**src/rtl/bid_round_sequencer.sv**
```systemverilog
`default_nettype none
// ============================================================================
// Module   : bid_round_sequencer
// Purpose  : Host-side command sequencer for the three-bidder auction unit.
// Revision : 1.0 - initial release
// ============================================================================
module bid_round_sequencer #(
    parameter logic [31:0] UNLOCK_KEY = 32'h0F0F0F0F,
    parameter int          MAX_WAIT   = 16
) (
    input  logic        clk,
    input  logic        reset,
    input  logic        cfg_valid,
    output logic        cfg_ready,
    input  logic [31:0] cfg_xbal,
    input  logic [31:0] cfg_ybal,
    input  logic [31:0] cfg_zbal,
    input  logic [2:0]  cfg_mask,
    input  logic [31:0] cfg_timer,
    input  logic [31:0] cfg_cost,
    output logic [3:0]  C_op,
    output logic [31:0] C_data,
    output logic        C_start,
    input  logic        ready,
    input  logic        roundOver,
    input  logic [1:0]  err,
    input  logic        X_win,
    input  logic        Y_win,
    input  logic        Z_win,
    input  logic [31:0] maxBid,
    output logic        res_valid,
    input  logic        res_ack,
    output logic [1:0]  res_winner,
    output logic [31:0] res_maxBid,
    output logic [1:0]  res_status,
    output logic        busy
);

    localparam int c_wait_w = $clog2(MAX_WAIT + 1);

    localparam logic [2:0] c_st_idle   = 3'd0;
    localparam logic [2:0] c_st_cfg    = 3'd1;
    localparam logic [2:0] c_st_run    = 3'd2;
    localparam logic [2:0] c_st_close  = 3'd3;
    localparam logic [2:0] c_st_unlock = 3'd4;
    localparam logic [2:0] c_st_report = 3'd5;

    localparam logic [1:0] c_ph_issue = 2'd0;
    localparam logic [1:0] c_ph_wait  = 2'd1;
    localparam logic [1:0] c_ph_check = 2'd2;

    localparam logic [3:0] c_op_noop   = 4'd0;
    localparam logic [3:0] c_op_unlock = 4'd1;
    localparam logic [3:0] c_op_lock   = 4'd2;
    localparam logic [3:0] c_op_loadx  = 4'd3;
    localparam logic [3:0] c_op_loady  = 4'd4;
    localparam logic [3:0] c_op_loadz  = 4'd5;
    localparam logic [3:0] c_op_mask   = 4'd6;
    localparam logic [3:0] c_op_timer  = 4'd7;
    localparam logic [3:0] c_op_charge = 4'd8;

    localparam logic [2:0] c_last_step = 3'd6;

    logic [2:0]          r_state, w_next_state;
    logic [2:0]          r_step, w_next_step;
    logic [1:0]          r_phase, w_next_phase;
    logic [31:0]         r_timer_cnt, w_next_timer_cnt;
    logic [c_wait_w-1:0] r_wait_cnt, w_next_wait_cnt;
    logic [3:0]          r_c_op, w_next_c_op;
    logic [31:0]         r_c_data, w_next_c_data;
    logic                r_c_start, w_next_c_start;
    logic [1:0]          r_res_winner, w_next_res_winner;
    logic [31:0]         r_res_maxbid, w_next_res_maxbid;
    logic [1:0]          r_res_status, w_next_res_status;

    logic [31:0] r_xbal, r_ybal, r_zbal, r_timer, r_cost;
    logic [2:0]  r_mask;

    logic [2:0]  w_issue_step;
    logic [3:0]  w_issue_op;
    logic [31:0] w_issue_data;
    logic [31:0] w_run_len;
    logic [1:0]  w_winner;

    // From the check phase the op offered is already the following step's.
    assign w_issue_step = (r_phase == c_ph_check) ? r_step + 3'd1 : r_step;
    assign w_run_len    = (r_timer == 32'd0) ? 32'd1 : r_timer;
    assign w_winner     = X_win ? 2'd1 : (Y_win ? 2'd2 : (Z_win ? 2'd3 : 2'd0));

    always_comb begin
        w_issue_op   = c_op_noop;
        w_issue_data = 32'd0;
        case (w_issue_step)
            3'd0: begin w_issue_op = c_op_loadx;  w_issue_data = r_xbal;             end
            3'd1: begin w_issue_op = c_op_loady;  w_issue_data = r_ybal;             end
            3'd2: begin w_issue_op = c_op_loadz;  w_issue_data = r_zbal;             end
            3'd3: begin w_issue_op = c_op_mask;   w_issue_data = {29'd0, r_mask};    end
            3'd4: begin w_issue_op = c_op_timer;  w_issue_data = r_timer;            end
            3'd5: begin w_issue_op = c_op_charge; w_issue_data = r_cost;             end
            3'd6: begin w_issue_op = c_op_lock;   w_issue_data = UNLOCK_KEY;         end
            default: begin w_issue_op = c_op_noop; w_issue_data = 32'd0;             end
        endcase
    end

    always_comb begin
        w_next_state      = r_state;
        w_next_step       = r_step;
        w_next_phase      = r_phase;
        w_next_timer_cnt  = r_timer_cnt;
        w_next_wait_cnt   = r_wait_cnt;
        w_next_c_op       = c_op_noop;
        w_next_c_data     = 32'd0;
        w_next_c_start    = 1'b0;
        w_next_res_winner = r_res_winner;
        w_next_res_maxbid = r_res_maxbid;
        w_next_res_status = r_res_status;
        case (r_state)
            c_st_idle: begin
                if (cfg_valid) begin
                    w_next_state = c_st_cfg;
                    w_next_step  = 3'd0;
                    // LoadX goes out straight from the accepted inputs.
                    if (ready) begin
                        w_next_c_op   = c_op_loadx;
                        w_next_c_data = cfg_xbal;
                        w_next_phase  = c_ph_wait;
                    end else begin
                        w_next_phase  = c_ph_issue;
                    end
                end
            end
            c_st_cfg: begin
                case (r_phase)
                    c_ph_issue: begin
                        if (ready) begin
                            w_next_c_op   = w_issue_op;
                            w_next_c_data = w_issue_data;
                            w_next_phase  = c_ph_wait;
                        end
                    end
                    c_ph_wait: begin
                        w_next_phase = c_ph_check;
                    end
                    default: begin
                        if (err != 2'b00) begin
                            w_next_res_status = 2'd1;
                            w_next_state      = c_st_unlock;
                        end else if (r_step == c_last_step) begin
                            w_next_state     = c_st_run;
                            w_next_timer_cnt = w_run_len;
                            w_next_c_start   = 1'b1;
                        end else begin
                            w_next_step = w_issue_step;
                            if (ready) begin
                                w_next_c_op   = w_issue_op;
                                w_next_c_data = w_issue_data;
                                w_next_phase  = c_ph_wait;
                            end else begin
                                w_next_phase  = c_ph_issue;
                            end
                        end
                    end
                endcase
            end
            c_st_run: begin
                if (r_timer_cnt == 32'd1) begin
                    w_next_state    = c_st_close;
                    w_next_wait_cnt = '0;
                end else begin
                    w_next_timer_cnt = r_timer_cnt - 32'd1;
                    w_next_c_start   = 1'b1;
                end
            end
            c_st_close: begin
                if (roundOver) begin
                    w_next_res_winner = w_winner;
                    w_next_res_maxbid = maxBid;
                    w_next_res_status = 2'd0;
                    w_next_state      = c_st_unlock;
                end else if (r_wait_cnt == c_wait_w'(MAX_WAIT - 1)) begin
                    w_next_res_winner = 2'd0;
                    w_next_res_maxbid = 32'd0;
                    w_next_res_status = 2'd2;
                    w_next_state      = c_st_unlock;
                end else begin
                    w_next_wait_cnt = r_wait_cnt + c_wait_w'(1);
                end
            end
            c_st_unlock: begin
                if (ready) begin
                    w_next_c_op   = c_op_unlock;
                    w_next_c_data = UNLOCK_KEY;
                    w_next_state  = c_st_report;
                end
            end
            c_st_report: begin
                if (res_ack) begin
                    w_next_state = c_st_idle;
                end
            end
            default: begin
                w_next_state = c_st_idle;
            end
        endcase
    end

    always_ff @(posedge clk or posedge reset) begin
        if (reset) begin
            r_state      <= c_st_idle;
            r_step       <= 3'd0;
            r_phase      <= c_ph_issue;
            r_timer_cnt  <= 32'd0;
            r_wait_cnt   <= '0;
            r_c_op       <= c_op_noop;
            r_c_data     <= 32'd0;
            r_c_start    <= 1'b0;
            r_res_winner <= 2'd0;
            r_res_maxbid <= 32'd0;
            r_res_status <= 2'd0;
            r_xbal       <= 32'd0;
            r_ybal       <= 32'd0;
            r_zbal       <= 32'd0;
            r_mask       <= 3'd0;
            r_timer      <= 32'd0;
            r_cost       <= 32'd0;
        end else begin
            r_state      <= w_next_state;
            r_step       <= w_next_step;
            r_phase      <= w_next_phase;
            r_timer_cnt  <= w_next_timer_cnt;
            r_wait_cnt   <= w_next_wait_cnt;
            r_c_op       <= w_next_c_op;
            r_c_data     <= w_next_c_data;
            r_c_start    <= w_next_c_start;
            r_res_winner <= w_next_res_winner;
            r_res_maxbid <= w_next_res_maxbid;
            r_res_status <= w_next_res_status;
            if (r_state == c_st_idle && cfg_valid) begin
                r_xbal  <= cfg_xbal;
                r_ybal  <= cfg_ybal;
                r_zbal  <= cfg_zbal;
                r_mask  <= cfg_mask;
                r_timer <= cfg_timer;
                r_cost  <= cfg_cost;
            end
        end
    end

    assign cfg_ready  = (r_state == c_st_idle);
    assign busy       = (r_state != c_st_idle);
    assign res_valid  = (r_state == c_st_report);
    assign C_op       = r_c_op;
    assign C_data     = r_c_data;
    assign C_start    = r_c_start;
    assign res_winner = r_res_winner;
    assign res_maxBid = r_res_maxbid;
    assign res_status = r_res_status;

endmodule
`default_nettype wire

```
**config.mk**
```make
export PLATFORM = asap7
export DESIGN_NAME = bid_round_sequencer
export DESIGN_NICKNAME = d
export VERILOG_FILES = /design/src/rtl/bid_round_sequencer.sv
export SDC_FILE = /design/constraint.sdc
export NUM_CORES = 1
export LEC_CHECK = 0
export BUFFER_PORTS_ARGS = -buffer_cell BUFx4_ASAP7_75t_R
export CAP_MARGIN = 25
export CORE_MARGIN = 3
export CORE_UTILIZATION = 50
export CORNER = BC
export CTS_BUF_LIST = BUFx4_ASAP7_75t_R
export CTS_CLUSTER_SIZE = 30
export DETAILED_ROUTE_END_ITERATION = 8
export PLACE_DENSITY = 0.82
export SYNTH_ARGS = -nofsm -noshare
export SYNTH_HDL_FRONTEND = slang
export SYNTH_SLANG_ARGS = --single-unit
export TNS_END_PERCENT = 20
```
**constraint.sdc**
```tcl
# times in ps, capacitances in fF
create_clock -name clk -period 1460 [get_ports clk]
set_input_delay 219 -clock clk [delete_from_list [all_inputs] [get_ports clk]]
set_output_delay 219 -clock clk [all_outputs]
set_load 0.5 [all_outputs]
```
Yosys cells after proc, flatten, opt, wreduce, memory -nomap -nowiden

Index checks and enable logic that the tools add are counted.

Equal/unequal tests: 33
$add $sub $neg: 3
Reductions and logical operators: 20
Multiplexer cells: 68

Operators with widths:

| cell                                                                    | count |
|---|---|
| 32-bit 2-to-1 mux                                                       | 12 |
| 32-bit one-hot mux with 7 select lines                                  | 1 |
| 32-bit one-hot mux with 2 select lines                                  | 2 |
| 32-bit one-hot mux with 3 select lines                                  | 1 |
| 3-bit 2-to-1 mux                                                        | 14 |
| 32-bit by 1-bit equality test with 1-bit output (second input constant) | 1 |
| 32-bit logical NOT                                                      | 1 |
| 32-bit by 1-bit subtractor with 32-bit output (second input constant)   | 1 |
| 2-bit 2-to-1 mux                                                        | 15 |
| 28-bit 2-to-1 mux                                                       | 1 |
| 4-bit one-hot mux with 7 select lines                                   | 1 |
| 2-bit != test (second input constant)                                   | 11 |
| 3-bit equality test (second input constant)                             | 6 |
| 3-bit one-hot mux with 6 select lines                                   | 1 |
| 5-bit 2-to-1 mux                                                        | 3 |
| 5-bit AND reduction                                                     | 3 |
| 3-bit by 2-bit equality test with 1-bit output (second input constant)  | 4 |
| 4-bit 2-to-1 mux                                                        | 3 |
| 2-bit one-hot mux with 2 select lines                                   | 3 |
| 4-bit one-hot mux with 3 select lines                                   | 1 |
| 2-bit nonzero test                                                      | 6 |
| 5-bit one-hot mux with 2 select lines                                   | 1 |
| 3-bit != test (second input constant)                                   | 3 |
| 4-bit != test (second input constant)                                   | 2 |
| 19 further kinds                                                        | 27 |

Word-level logic and storage cells: 141
Output and inout port bits: 76
Register bits after elaboration: 281
Input port bits: 206

Logic depth before layout (Yosys ltp)

Gate-level depths: netlist (run 1).

Depth after elaboration: 9
Gate-level depth with buffers: 10
Gate-level depth less buffers: 7

Least setup slack after synthesis (run 1)

OpenSTA, ideal clock, no wires.

Path type: input -> register
From: input err[1]
To: register r_timer_cnt[30]
Library setup time: 14.7 ps
Buffers on the path: 2
Data required time: 1,445.3 ps
Setup slack: 1,072.9 ps
Cell stages on the path: 8
Data arrival time: 372.3 ps
Cells stage by stage: OR5x1 > OA33x2 > OA21x2 > BUFx6f > INVx4 > BUFx12f > OA21x2 > AO21x1

Cells in the longest elaborated chain, start to end: 3

Ends and longest elaborated chain:

| element                              | line | text |
|---|---|---|
| from (decl)                          | 26   | `input logic [1:0] err,` |
| 2-bit nonzero test                   | 145  | `if (err != 2'b00) begin` |
| 2-bit != test (no source line)       | --   |  |
| 5-bit AND reduction (no source line) | --   |  |
| to (signal assigned)                 | 230  | `r_timer_cnt <= w_next_timer_cnt;` |
| to (decl)                            | 67   | `logic [31:0] r_timer_cnt, w_next_timer_cnt;` |

Every way passes these cells.
A chain may end at the register's enable or synchronous reset.

Worst setup path in the final report (run 1)

From: input cfg_valid
To: register r_xbal[12]

Cells in the longest elaborated chain, start to end: 1

Ends and longest elaborated chain:

| element              | line | text |
|---|---|---|
| from (decl)          | 13   | `input logic cfg_valid,` |
| 1-bit logical AND    | 238  | `if (r_state == c_st_idle && cfg_valid) begin` |
| to (signal assigned) | 239  | `r_xbal <= cfg_xbal;` |
| to (decl)            | 76   | `logic [31:0] r_xbal, r_ybal, r_zbal, r_timer, r_cost;` |

Every way passes these cells.

==> reports/metrics.yaml, run 1 <==
route:
  remaining_drc_errors: 0
  final_antenna_net_count: 0
  drt_iter0_markers: 436
  firstDrtPassIters: 4
  vias: 15200
  wl_microns: 5740
  vias_per_cell: 7.78
  wl_per_cell_microns: 2.94
power:
  internal_power_w: 0.000930
  power_density_nw_per_um2: 5720
  p_clk_frac: 0.144
  comb_power_share: 0.445
  power_leakage_nw: 121
  peakVddDrop_mv: 1.72
  p_seq_frac: 0.412
  p_sw_w: 0.000488
  p_sw_frac: 0.344
  p_total_w: 0.00142
grt:
  grt_pass1_vias: 13400
  grt_pass1_wl_microns: 8290
  grt_usage: 0.0976
  overflow: 0
  grt_max_degree: 122
setup_path:
  r2r-end: "r_timer_cnt[27]"
  startpoint_type: "input port"
  crit_fanout: 57
  ff2ff_path_depth: 6
  rrSetupSlack_ps: 1061
  arrival_ps: 491
  end_kind: "flip-flop"
  path_class: "input port to flip-flop"
  r2r_start: "r_state[2]"
  crit_required_ps: 1519
placement:
  io_buffers: 281
  place_congestion: 0.561
  hpwl_microns: 4200
timing:
  finalHoldViolations: 0
  worst_pin_slew_ps: 237
  setup_viol: 0
  final_max_slew_viol_count: 0
  clock-skew-final_ps: 5.11
  tns_ps: 0
  fin_crit_sh: 0.296
  finalWorstPathRequiredPeriod_ps: 432
  slew-limit-headroom: 0.261
  max_freq_mhz: 2310
  rsz0062_at_grt: "false"
worst_hold_path:
  min_from: "res_status[1]"
  whs_endpoint: "res_status[1]"
  holdPathStages: 1
  hold_path.class: "flip-flop to flip-flop"
clocking:
  cts_made_buffers: 48
  cts_root_buf: "BUFx4"
  cts.sinks: 281
  htreeDepth: 2
  clock_path_buffers: 3
  cts_hold_buf: 0
  clk-insertion-delay-late_ps: 75
  clk_pin_slew_ps: 13
  cts_tree: "done"
  post_cts_resize_count: 0
  postCtsSetupRepairBufs: 0
cells_and_area:
  area_delta_synth_final_pct: 22.9
  final_nets: 1997
  num_antenna_cells: 0
  drive_gt1_frac: 0.365
die:
  initial_core_util: 0.511
  die_y_microns: 26.1
  pin_count: 282
  fp-row-count: 73
  dieArea_sq_um: 680
  die_w_microns: 26.1
  core_sq_um: 395
synth:
  synth.area.top_cells: "DFFASRHQNx1 53%, OA21x2 9.5%, NAND2x1 7.8%"
  synth.ff_latch_count: 281
  ys_types: 37
  synth_top_area_frac: 0.528
  syn_area_per_cell_sq_um: 0.159
  syn_inst: 1267
  ys_warn_count: 1
  synth_area_sq_um: 202
  post-synth-top-area-cell: "DFFASRHQNx1"
  synth-seq-area-share: 0.528
run_status:
  outcome: "finished clean"
job:
  max-cap-violations: 0
[worst max-delay path by stage]
| stage | start | to | slack (ps) | cells after the start |
|---|---|---|---|---|
| floorplan | reset | C_data[0] | 705 | 1 |
| global placement | cfg_valid | r_zbal[31] | 928 | 5 |
| detailed placement | cfg_valid | r_ybal[17] | 965 | 5 |
| CTS | r_state[0] | res_valid | 1026 | 3 |
| global route | r_state[0] | res_valid | 1019 | 3 |
| finish | cfg_valid | r_xbal[12] | 1028 | 6 |
[kinds of logic after synthesis]
group,count (synthesis),synth area share
other,1,0.000217
buffers and inverters,217,0.0628
AOI/OAI and AO/OA,438,0.253
xor gates and xnor gates,1,0.000795
DFF,281,0.528
and+or+nand+nor,329,0.155
[registers in the layout (all words and copies together), names as in the netlist, 4 cells and up]
name and cells:
C_data 32, r_timer_cnt 32, res_maxBid 32, r_timer 32
C_op 4, r_cost 32, r_zbal 32, r_xbal 32
r_ybal 32, r_wait_cnt 5
[power by group through the flow]
stage | clock (W) | combinational (W) | sequential, W
after floorplan | 0 | 0.000519 | 0.000568
after global placement | 0 | 0.000615 | 0.000586
after detailed placement | 0 | 0.000625 | 0.000588
after CTS | 0.000205 | 0.000626 | 0.000582
after global routing | 0.000215 | 0.000655 | 0.000590
final | 0.000204 | 0.000630 | 0.000584
[metal layers]
metal	wire [microns]	vias to the layer above	track usage
M6	0	0	0
M5	445	4	0.0481
M3	2610	1308	0.183
M4	996	234	0.0591
M7	0	-	0
M2	1690	8394	0.193
M1	-	5267	-
[cell usage in the layout (no fill, tap or decap), types with 18 or more instances in the layout]
cell type    instances
AO32x1              55
AND4x1              23
TIEHIx1            281
OR2x2               18
AO21x1              51
AO221x1             20
BUFx4              343
AND2x2              19
OA21x2             188
INVx1              119
AND3x1              32
DFFASRHQNx1        281
NAND3x1             18
OA222x2             29
NAND2x1            180
OA22x2              33
[synth_stat cells]
master       count
AND2x2          19
AND3x1          32
AND4x1          23
AND5x1           6
AND5x2           2
AO21x1          51
AO221x1         20
AO22x1           6
AO31x2           1
AO32x1          55
AOI21x1          8
AOI22x1         10
BUFx12f          1
BUFx2           88
BUFx3            5
BUFx6f           1
DFFASRHQNx1    281
INVx1          120
INVx2            1
INVx4            1
NAND2x1        180
NAND2x2          1
NAND3x1         18
NOR2x1          10
OA211x2          8
OA21x2         188
OA222x2         29
OA22x2          33
OA33x2           1
OAI21x1         13
OAI22x1         15
OR2x2           18
OR3x1           11
OR4x1            8
OR5x1            1
TIEHIx1          1
XNOR2x2          1
[critical path, cell delays in order]
cell	delay [ps]
BUFx4	19
NAND2x2	53
BUFx6f	41
BUFx3	54
BUFx16f	30
OA21x2	23
[area by class of cell]
class | count | area, sq um
clock buffer | 62 | 6.33
clock inverter | 6 | 0.394
fill | 1984 | 147
inverter | 122 | 5.42
multi-input combinational | 768 | 82.4
sequential | 281 | 107
tap | 146 | 4.26
tie | 281 | 12.3
timing repair buffer | 289 | 30.3
[metrics by stage]
step / worst slack [ps] / utilization / cell area, sq um / instances / hold WS [ps]
after global placement: 928 / 0.608 / 240 / 1884 / 38.3
after global routing: 1019 / 0.628 / 248 / 1955 / 40.5
after detailed placement: 965 / 0.609 / 241 / 1885 / 38.9
after CTS: 1026 / 0.626 / 247 / 1953 / 39.2
after floorplan: 705 / - / 214 / 1547 / 36.8
final: 1028 / 0.628 / 248 / 1955 / 39.4
No activity file was read; power rests on OpenSTA's default activity.
==> run 2: changes to the inputs <==
==> constraint.sdc (replaced) <==
# times in ps, capacitances in fF
create_clock -name clk -period 430 [get_ports clk]
set_input_delay 64.5 -clock clk [delete_from_list [all_inputs] [get_ports clk]]
set_output_delay 64.5 -clock clk [all_outputs]
set_load 0.5 [all_outputs]
==> run 2 against run 1 <==
First-iteration DRC count up 33%. Non-clock buffer count up 4. Critical path depth unchanged. Clock-buffer cell count up 1. Total power rose to 3.4 times the previous value.
==> reports/metrics.yaml, run 2 (same netlist as run 1, synthesis figures left out) <==
setup_path:
  arrival_ps: 396  # -96 ps
  r2r-end: "C_data[18]"
  ff2ff_path_depth: 6  # unchanged
  end_kind: "flip-flop"
  crit_required_ps: 489  # -1030 ps
  startpoint_type: "flip-flop"
  crit_fanout: 32  # -44%
  rrSetupSlack_ps: 93  # -968 ps
  path_class: "flip-flop to flip-flop"
  r2r_start: "r_phase[1]"
timing:
  tns_ps: 0  # unchanged
  slew-limit-headroom: 0.349  # +0.0880
  final_max_slew_viol_count: 0  # unchanged
  finalHoldViolations: 0  # unchanged
  rsz0062_at_grt: "false"
  setup_viol: 0  # unchanged
  fin_crit_sh: 0.783
  max_freq_mhz: 2970
  finalWorstPathRequiredPeriod_ps: 337
  setup_slack_ps: 93.3  # -935 ps
  worst_pin_slew_ps: 208  # -28.2 ps
  clock-skew-final_ps: 5.39  # +0.284 ps
route:
  wl_per_cell_microns: 2.93  # about the same
  wl_microns: 5780  # +0.70%
  vias_per_cell: 7.65  # -1.6%
  vias: 15100  # -0.84%
  final_antenna_net_count: 0  # unchanged
  drt_iter0_markers: 579  # +33%
  firstDrtPassIters: 6  # +2
  remaining_drc_errors: 0  # unchanged
clocking:
  cts_made_buffers: 48  # unchanged
  clk_pin_slew_ps: 14  # about the same
  cts_tree: "done"
  cts_root_buf: "BUFx4"
  htreeDepth: 2  # unchanged
  cts_hold_buf: 0  # unchanged
  clk-insertion-delay-late_ps: 75  # about the same
  clock_path_buffers: 3  # unchanged
  post_cts_resize_count: 0  # unchanged
  cts.sinks: 281  # unchanged
  postCtsSetupRepairBufs: 0  # unchanged
cells_and_area:
  final_nets: 2001  # +0.20%
  drive_gt1_frac: 0.371  # +0.00522
  mostFrequentLayoutCells: "344 x BUFx4, 281 x DFFASRHQNx1, 281 x TIEHIx1, 188 x OA21x2, 180 x NAND2x1"
  area_delta_synth_final_pct: 23.2
  final_common_cell: "BUFx4"
  num_antenna_cells: 0  # unchanged
  final_area_sq_um: 249  # +0.25%
  stdcell_count: 1970  # +0.77%
placement:
  place_congestion: 0.576  # +2.7%
  hpwl_microns: 4300  # +2.4%
  io_buffers: 281  # unchanged
  placed_cell_area_sq_um: 241  # +0.25%
  pre_cts_slack_ps: 105  # -860 ps
  dp_cells: 1891  # +0.32%
die:
  core_sq_um: 395  # unchanged
  initial_core_util: 0.511  # unchanged
  pin_count: 282  # unchanged
  fp-row-count: 73  # unchanged
  die_y_microns: 26.1  # unchanged
  die_w_microns: 26.1  # unchanged
  dieArea_sq_um: 680  # unchanged
grt:
  overflow: 0  # unchanged
  grt_pass1_wl_microns: 8370  # +1.0%
  grt_max_degree: 109  # -11%
  grt_pass1_vias: 13400  # +0.33%
  grt_usage: 0.0990  # +0.00139
run_status:
  outcome: "finished clean"
job:
  max-cap-violations: 0  # unchanged
power:
  power_leakage_nw: 121  # +0.16%
  peakVddDrop_mv: 6.02  # +250%
  power_density_nw_per_um2: 19500  # +240%
worst_hold_path:
  hold_path.class: "input port to asynchronous set/reset pin"
[run 2: layer usage]
| metal | up-vias | wire [microns] | share of wire | global-route usage |
|---|---|---|---|---|
| M1 | 5286 | - | - | - |
| M3 | 1346 | 2580 | 0.45 | 0.182 |
| M4 | 225 | 1040 | 0.18 | 0.0597 |
| M5 | 8 | 488 | 0.084 | 0.0536 |
| M2 | 8215 | 1680 | 0.29 | 0.196 |
| M6 | 0 | 1 | 0.00017 | 0 |
| M7 | - | 0 | 0 | 0 |
[run 2: cell type report]
class | count | area [sq um]
fillers | 2015 | 146
clock buffers | 63 | 6.43
clock inverters | 16 | 0.933
tie cells | 281 | 12.3
inverters | 122 | 5.45
well taps | 146 | 4.26
flip-flops and latches | 281 | 107
multi-input cells | 768 | 82.4
repair buffers | 293 | 30.2
[run 2: worst max path at each step]
stage	startpoint	to	slack [ps]
after floorplan	reset	C_data[0]	102
after global placement	r_phase[1]	C_data[18]	108
after detailed placement	r_phase[1]	C_data[18]	105
after CTS	r_phase[1]	C_data[18]	102
after global routing	r_phase[1]	C_data[18]	88
final	r_phase[1]	C_data[18]	93
[run 2: worst max-delay path: stages, from the launching register on]
cell	delay, ps
DFFASRHQNx1	61
INVx1	28
AND3x1	35
OR4x1	96
OA222x2	51
NAND3x1	13
AO221x1	22
[run 2: through the flow]
stage / total power (W) / hold WS [ps] / util
after floorplan: 0.00368 / 36.8 / -
after global placement: 0.00407 / 39.0 / 0.610
after detailed placement: 0.00412 / 39.3 / 0.611
after CTS: 0.00483 / 4.35 / 0.629
after global routing: 0.00498 / 1.26 / 0.629
final: 0.00484 / 3.13 / 0.629
[run 2: power breakdown]
part | total, W | switching [W] | leakage, nW | internal [W]
clock | 0.000720 | 0.000364 | 5.32 | 0.000356
sequential | 0.00199 | 0.000405 | 33.0 | 0.00159
combinational | 0.00212 | 0.000919 | 82.6 | 0.00121
==> run 3: changes to the inputs <==
==> constraint.sdc (replaced) <==
# times in ps, capacitances in fF
create_clock -name clk -period 310 [get_ports clk]
set_input_delay 46.5 -clock clk [delete_from_list [all_inputs] [get_ports clk]]
set_output_delay 46.5 -clock clk [all_outputs]
set_load 0.5 [all_outputs]
==> run 3 against run 2 <==
Clock-buffer cell count is 2 higher. Total power is 43% higher. Register-to-register slack worse by 71 ps. Global-route usage is 0.74 points higher. Largest cell class unchanged.
==> reports/metrics.yaml, run 3 (same netlist as run 1, synthesis figures left out) <==
clocking:
  clk_pin_slew_ps: 14  # about the same
  clock_path_buffers: 3  # unchanged
  cts_root_buf: "BUFx4"
  cts.sinks: 281  # unchanged
  htreeDepth: 2  # unchanged
  cts_made_buffers: 49  # +2.1%
  clk-insertion-delay-late_ps: 76  # about the same
  cts_tree: "done"
  postCtsSetupRepairBufs: 0  # unchanged
  post_cts_resize_count: 0  # unchanged
route:
  vias: 17200  # +14%
  wl_microns: 6470  # +12%
  remaining_drc_errors: 0  # unchanged
  drt_iter0_markers: 454  # -22%
  vias_per_cell: 7.34  # -4.2%
  firstDrtPassIters: 4  # -2
  wl_per_cell_microns: 2.76  # -5.9%
  final_antenna_net_count: 0  # unchanged
timing:
  worst_pin_slew_ps: 185  # -23.4 ps
  setup_slack_ps: 22.0  # -71.4 ps
  max_freq_mhz: 3470  # +17%
  timing.hold.ws_ps: 4.47  # +1.35 ps
  clock-skew-final_ps: 6.02  # +0.635 ps
  finalHoldViolations: 0  # unchanged
  setup_viol: 0  # unchanged
  final_max_slew_viol_count: 0  # unchanged
  finalWorstPathRequiredPeriod_ps: 288  # -48.6 ps
  slew-limit-headroom: 0.422  # +0.0730
  rsz0062_at_grt: "false"
  tns_ps: 0  # unchanged
  fin_crit_sh: 0.929  # +0.146
grt:
  grt_pass1_wl_microns: 9050  # +8.1%
  grt_max_degree: 88  # -19%
  grt_usage: 0.106  # +0.00738
  grt_pass1_vias: 15300  # +14%
  overflow: 0  # unchanged
cells_and_area:
  final_nets: 2372  # +19%
  final_common_cell: "BUFx2"
  final_core_util: 0.699  # +0.0695
  num_antenna_cells: 0  # unchanged
  final_area_sq_um: 276  # +11%
  drive_gt1_frac: 0.477  # +0.107
  area_delta_synth_final_pct: 36.8
  mostFrequentLayoutCells: "353 x BUFx2, 346 x BUFx4, 281 x DFFASRHQNx1, 281 x TIEHIx1, 188 x OA21x2"
power:
  peakVddDrop_mv: 8.88  # +48%
  power_density_nw_per_um2: 25000  # +28%
  power_leakage_nw: 138  # +14%
placement:
  io_buffers: 281  # unchanged
  placed_cell_area_sq_um: 243  # +0.59%
  place_congestion: 0.562  # -2.3%
  pre_cts_slack_ps: 34.0  # -70.6 ps
  hpwl_microns: 4370  # +1.7%
setup_path:
  path_class: "flip-flop to flip-flop"
  crit_required_ps: 369  # -120 ps
  ff2ff_path_depth: 6  # unchanged
  rrSetupSlack_ps: 22  # -71 ps
  r2r_start: "r_state[0]"
  crit_fanout: 33  # +3.1%
  r2r-end: "C_data[13]"
  arrival_ps: 347  # -49 ps
  startpoint_type: "flip-flop"
  end_kind: "flip-flop"
job:
  max-cap-violations: 0  # unchanged
die:
  die_y_microns: 26.1  # unchanged
  pin_count: 282  # unchanged
  fp-row-count: 73  # unchanged
  core_sq_um: 395  # unchanged
  initial_core_util: 0.511  # unchanged
  die_w_microns: 26.1  # unchanged
  dieArea_sq_um: 680  # unchanged
run_status:
  outcome: "finished clean"
worst_hold_path:
  whs_endpoint: "r_xbal[3]"
  hold_path.class: "input port to flip-flop"
  min_from: "cfg_xbal[3]"
  holdPathStages: 3
-- run 3: cell types whose count changed in the layout (fill, tap and decap cells not counted) --
cell,delta
BUFx16f,-1
BUFx2,+353
BUFx3,+15
BUFx4,+2
BUFx6f,+3
INVx3,+1
-- run 3: final cells by class --
type                    count  area [sq um]
fillers                  1710           119
flip-flops and latches    281           107
multi-input cells         768          82.4
repair buffers            663          57.4
tie cells                 281          12.3
clock buffers              65          6.63
inverters                 122          5.45
well taps                 146          4.26
clock inverters            17          1.01
-- run 3: what timing repair did --
action | 4_1_cts | 5_1_grt
endpoints found under the hold margin | 280 | 90
setup endpoints to repair | 0 | 0
hold buffers | 268 | 85
-- run 3: critical path, stage by stage, from the launching register on --
cell         delay (ps)
DFFASRHQNx1          66
AND3x1               38
NAND2x2              21
OAI21x1              18
OA211x2              30
OA21x2               44
AO32x1               36
-- run 3: routing by layer --
layer	global-route usage	up-vias	wire, microns
M1	-	6030	-
M2	0.213	9262	1760
M3	0.209	1628	3130
M4	0.0530	268	1140
M5	0.0489	2	444
M6	0	0	0
M7	0	-	0
-- run 3: worst max path at each step --
stage                          startpoint               to  slack (ps)  depth (start not counted)
final                          r_state[0]       C_data[13]          22                          6
after CTS                 r_timer_cnt[12]  r_timer_cnt[27]          31                          7
after global placement    r_timer_cnt[12]  r_timer_cnt[27]          37                          7
after floorplan           r_timer_cnt[12]  r_timer_cnt[27]          56                          9
after global routing           r_state[0]       C_data[13]          14                          6
after detailed placement  r_timer_cnt[12]  r_timer_cnt[27]          34                          7
-- run 3: report_power, final --
| part | switching [W] | internal [W] | total (W) | leakage, nW |
|---|---|---|---|---|
| Combinational | 0.00137 | 0.00175 | 0.00312 | 99.9 |
| Sequential | 0.000541 | 0.00220 | 0.00274 | 33.0 |
| Clock | 0.000526 | 0.000511 | 0.00104 | 5.52 |
-- run 3: per-stage QoR --
step | total power [W] | cells
global route | 0.00709 | 2343
global placement | 0.00567 | 1908
floorplan | 0.00509 | 1547
finish | 0.00690 | 2343
CTS | 0.00681 | 2258
detailed placement | 0.00572 | 1908
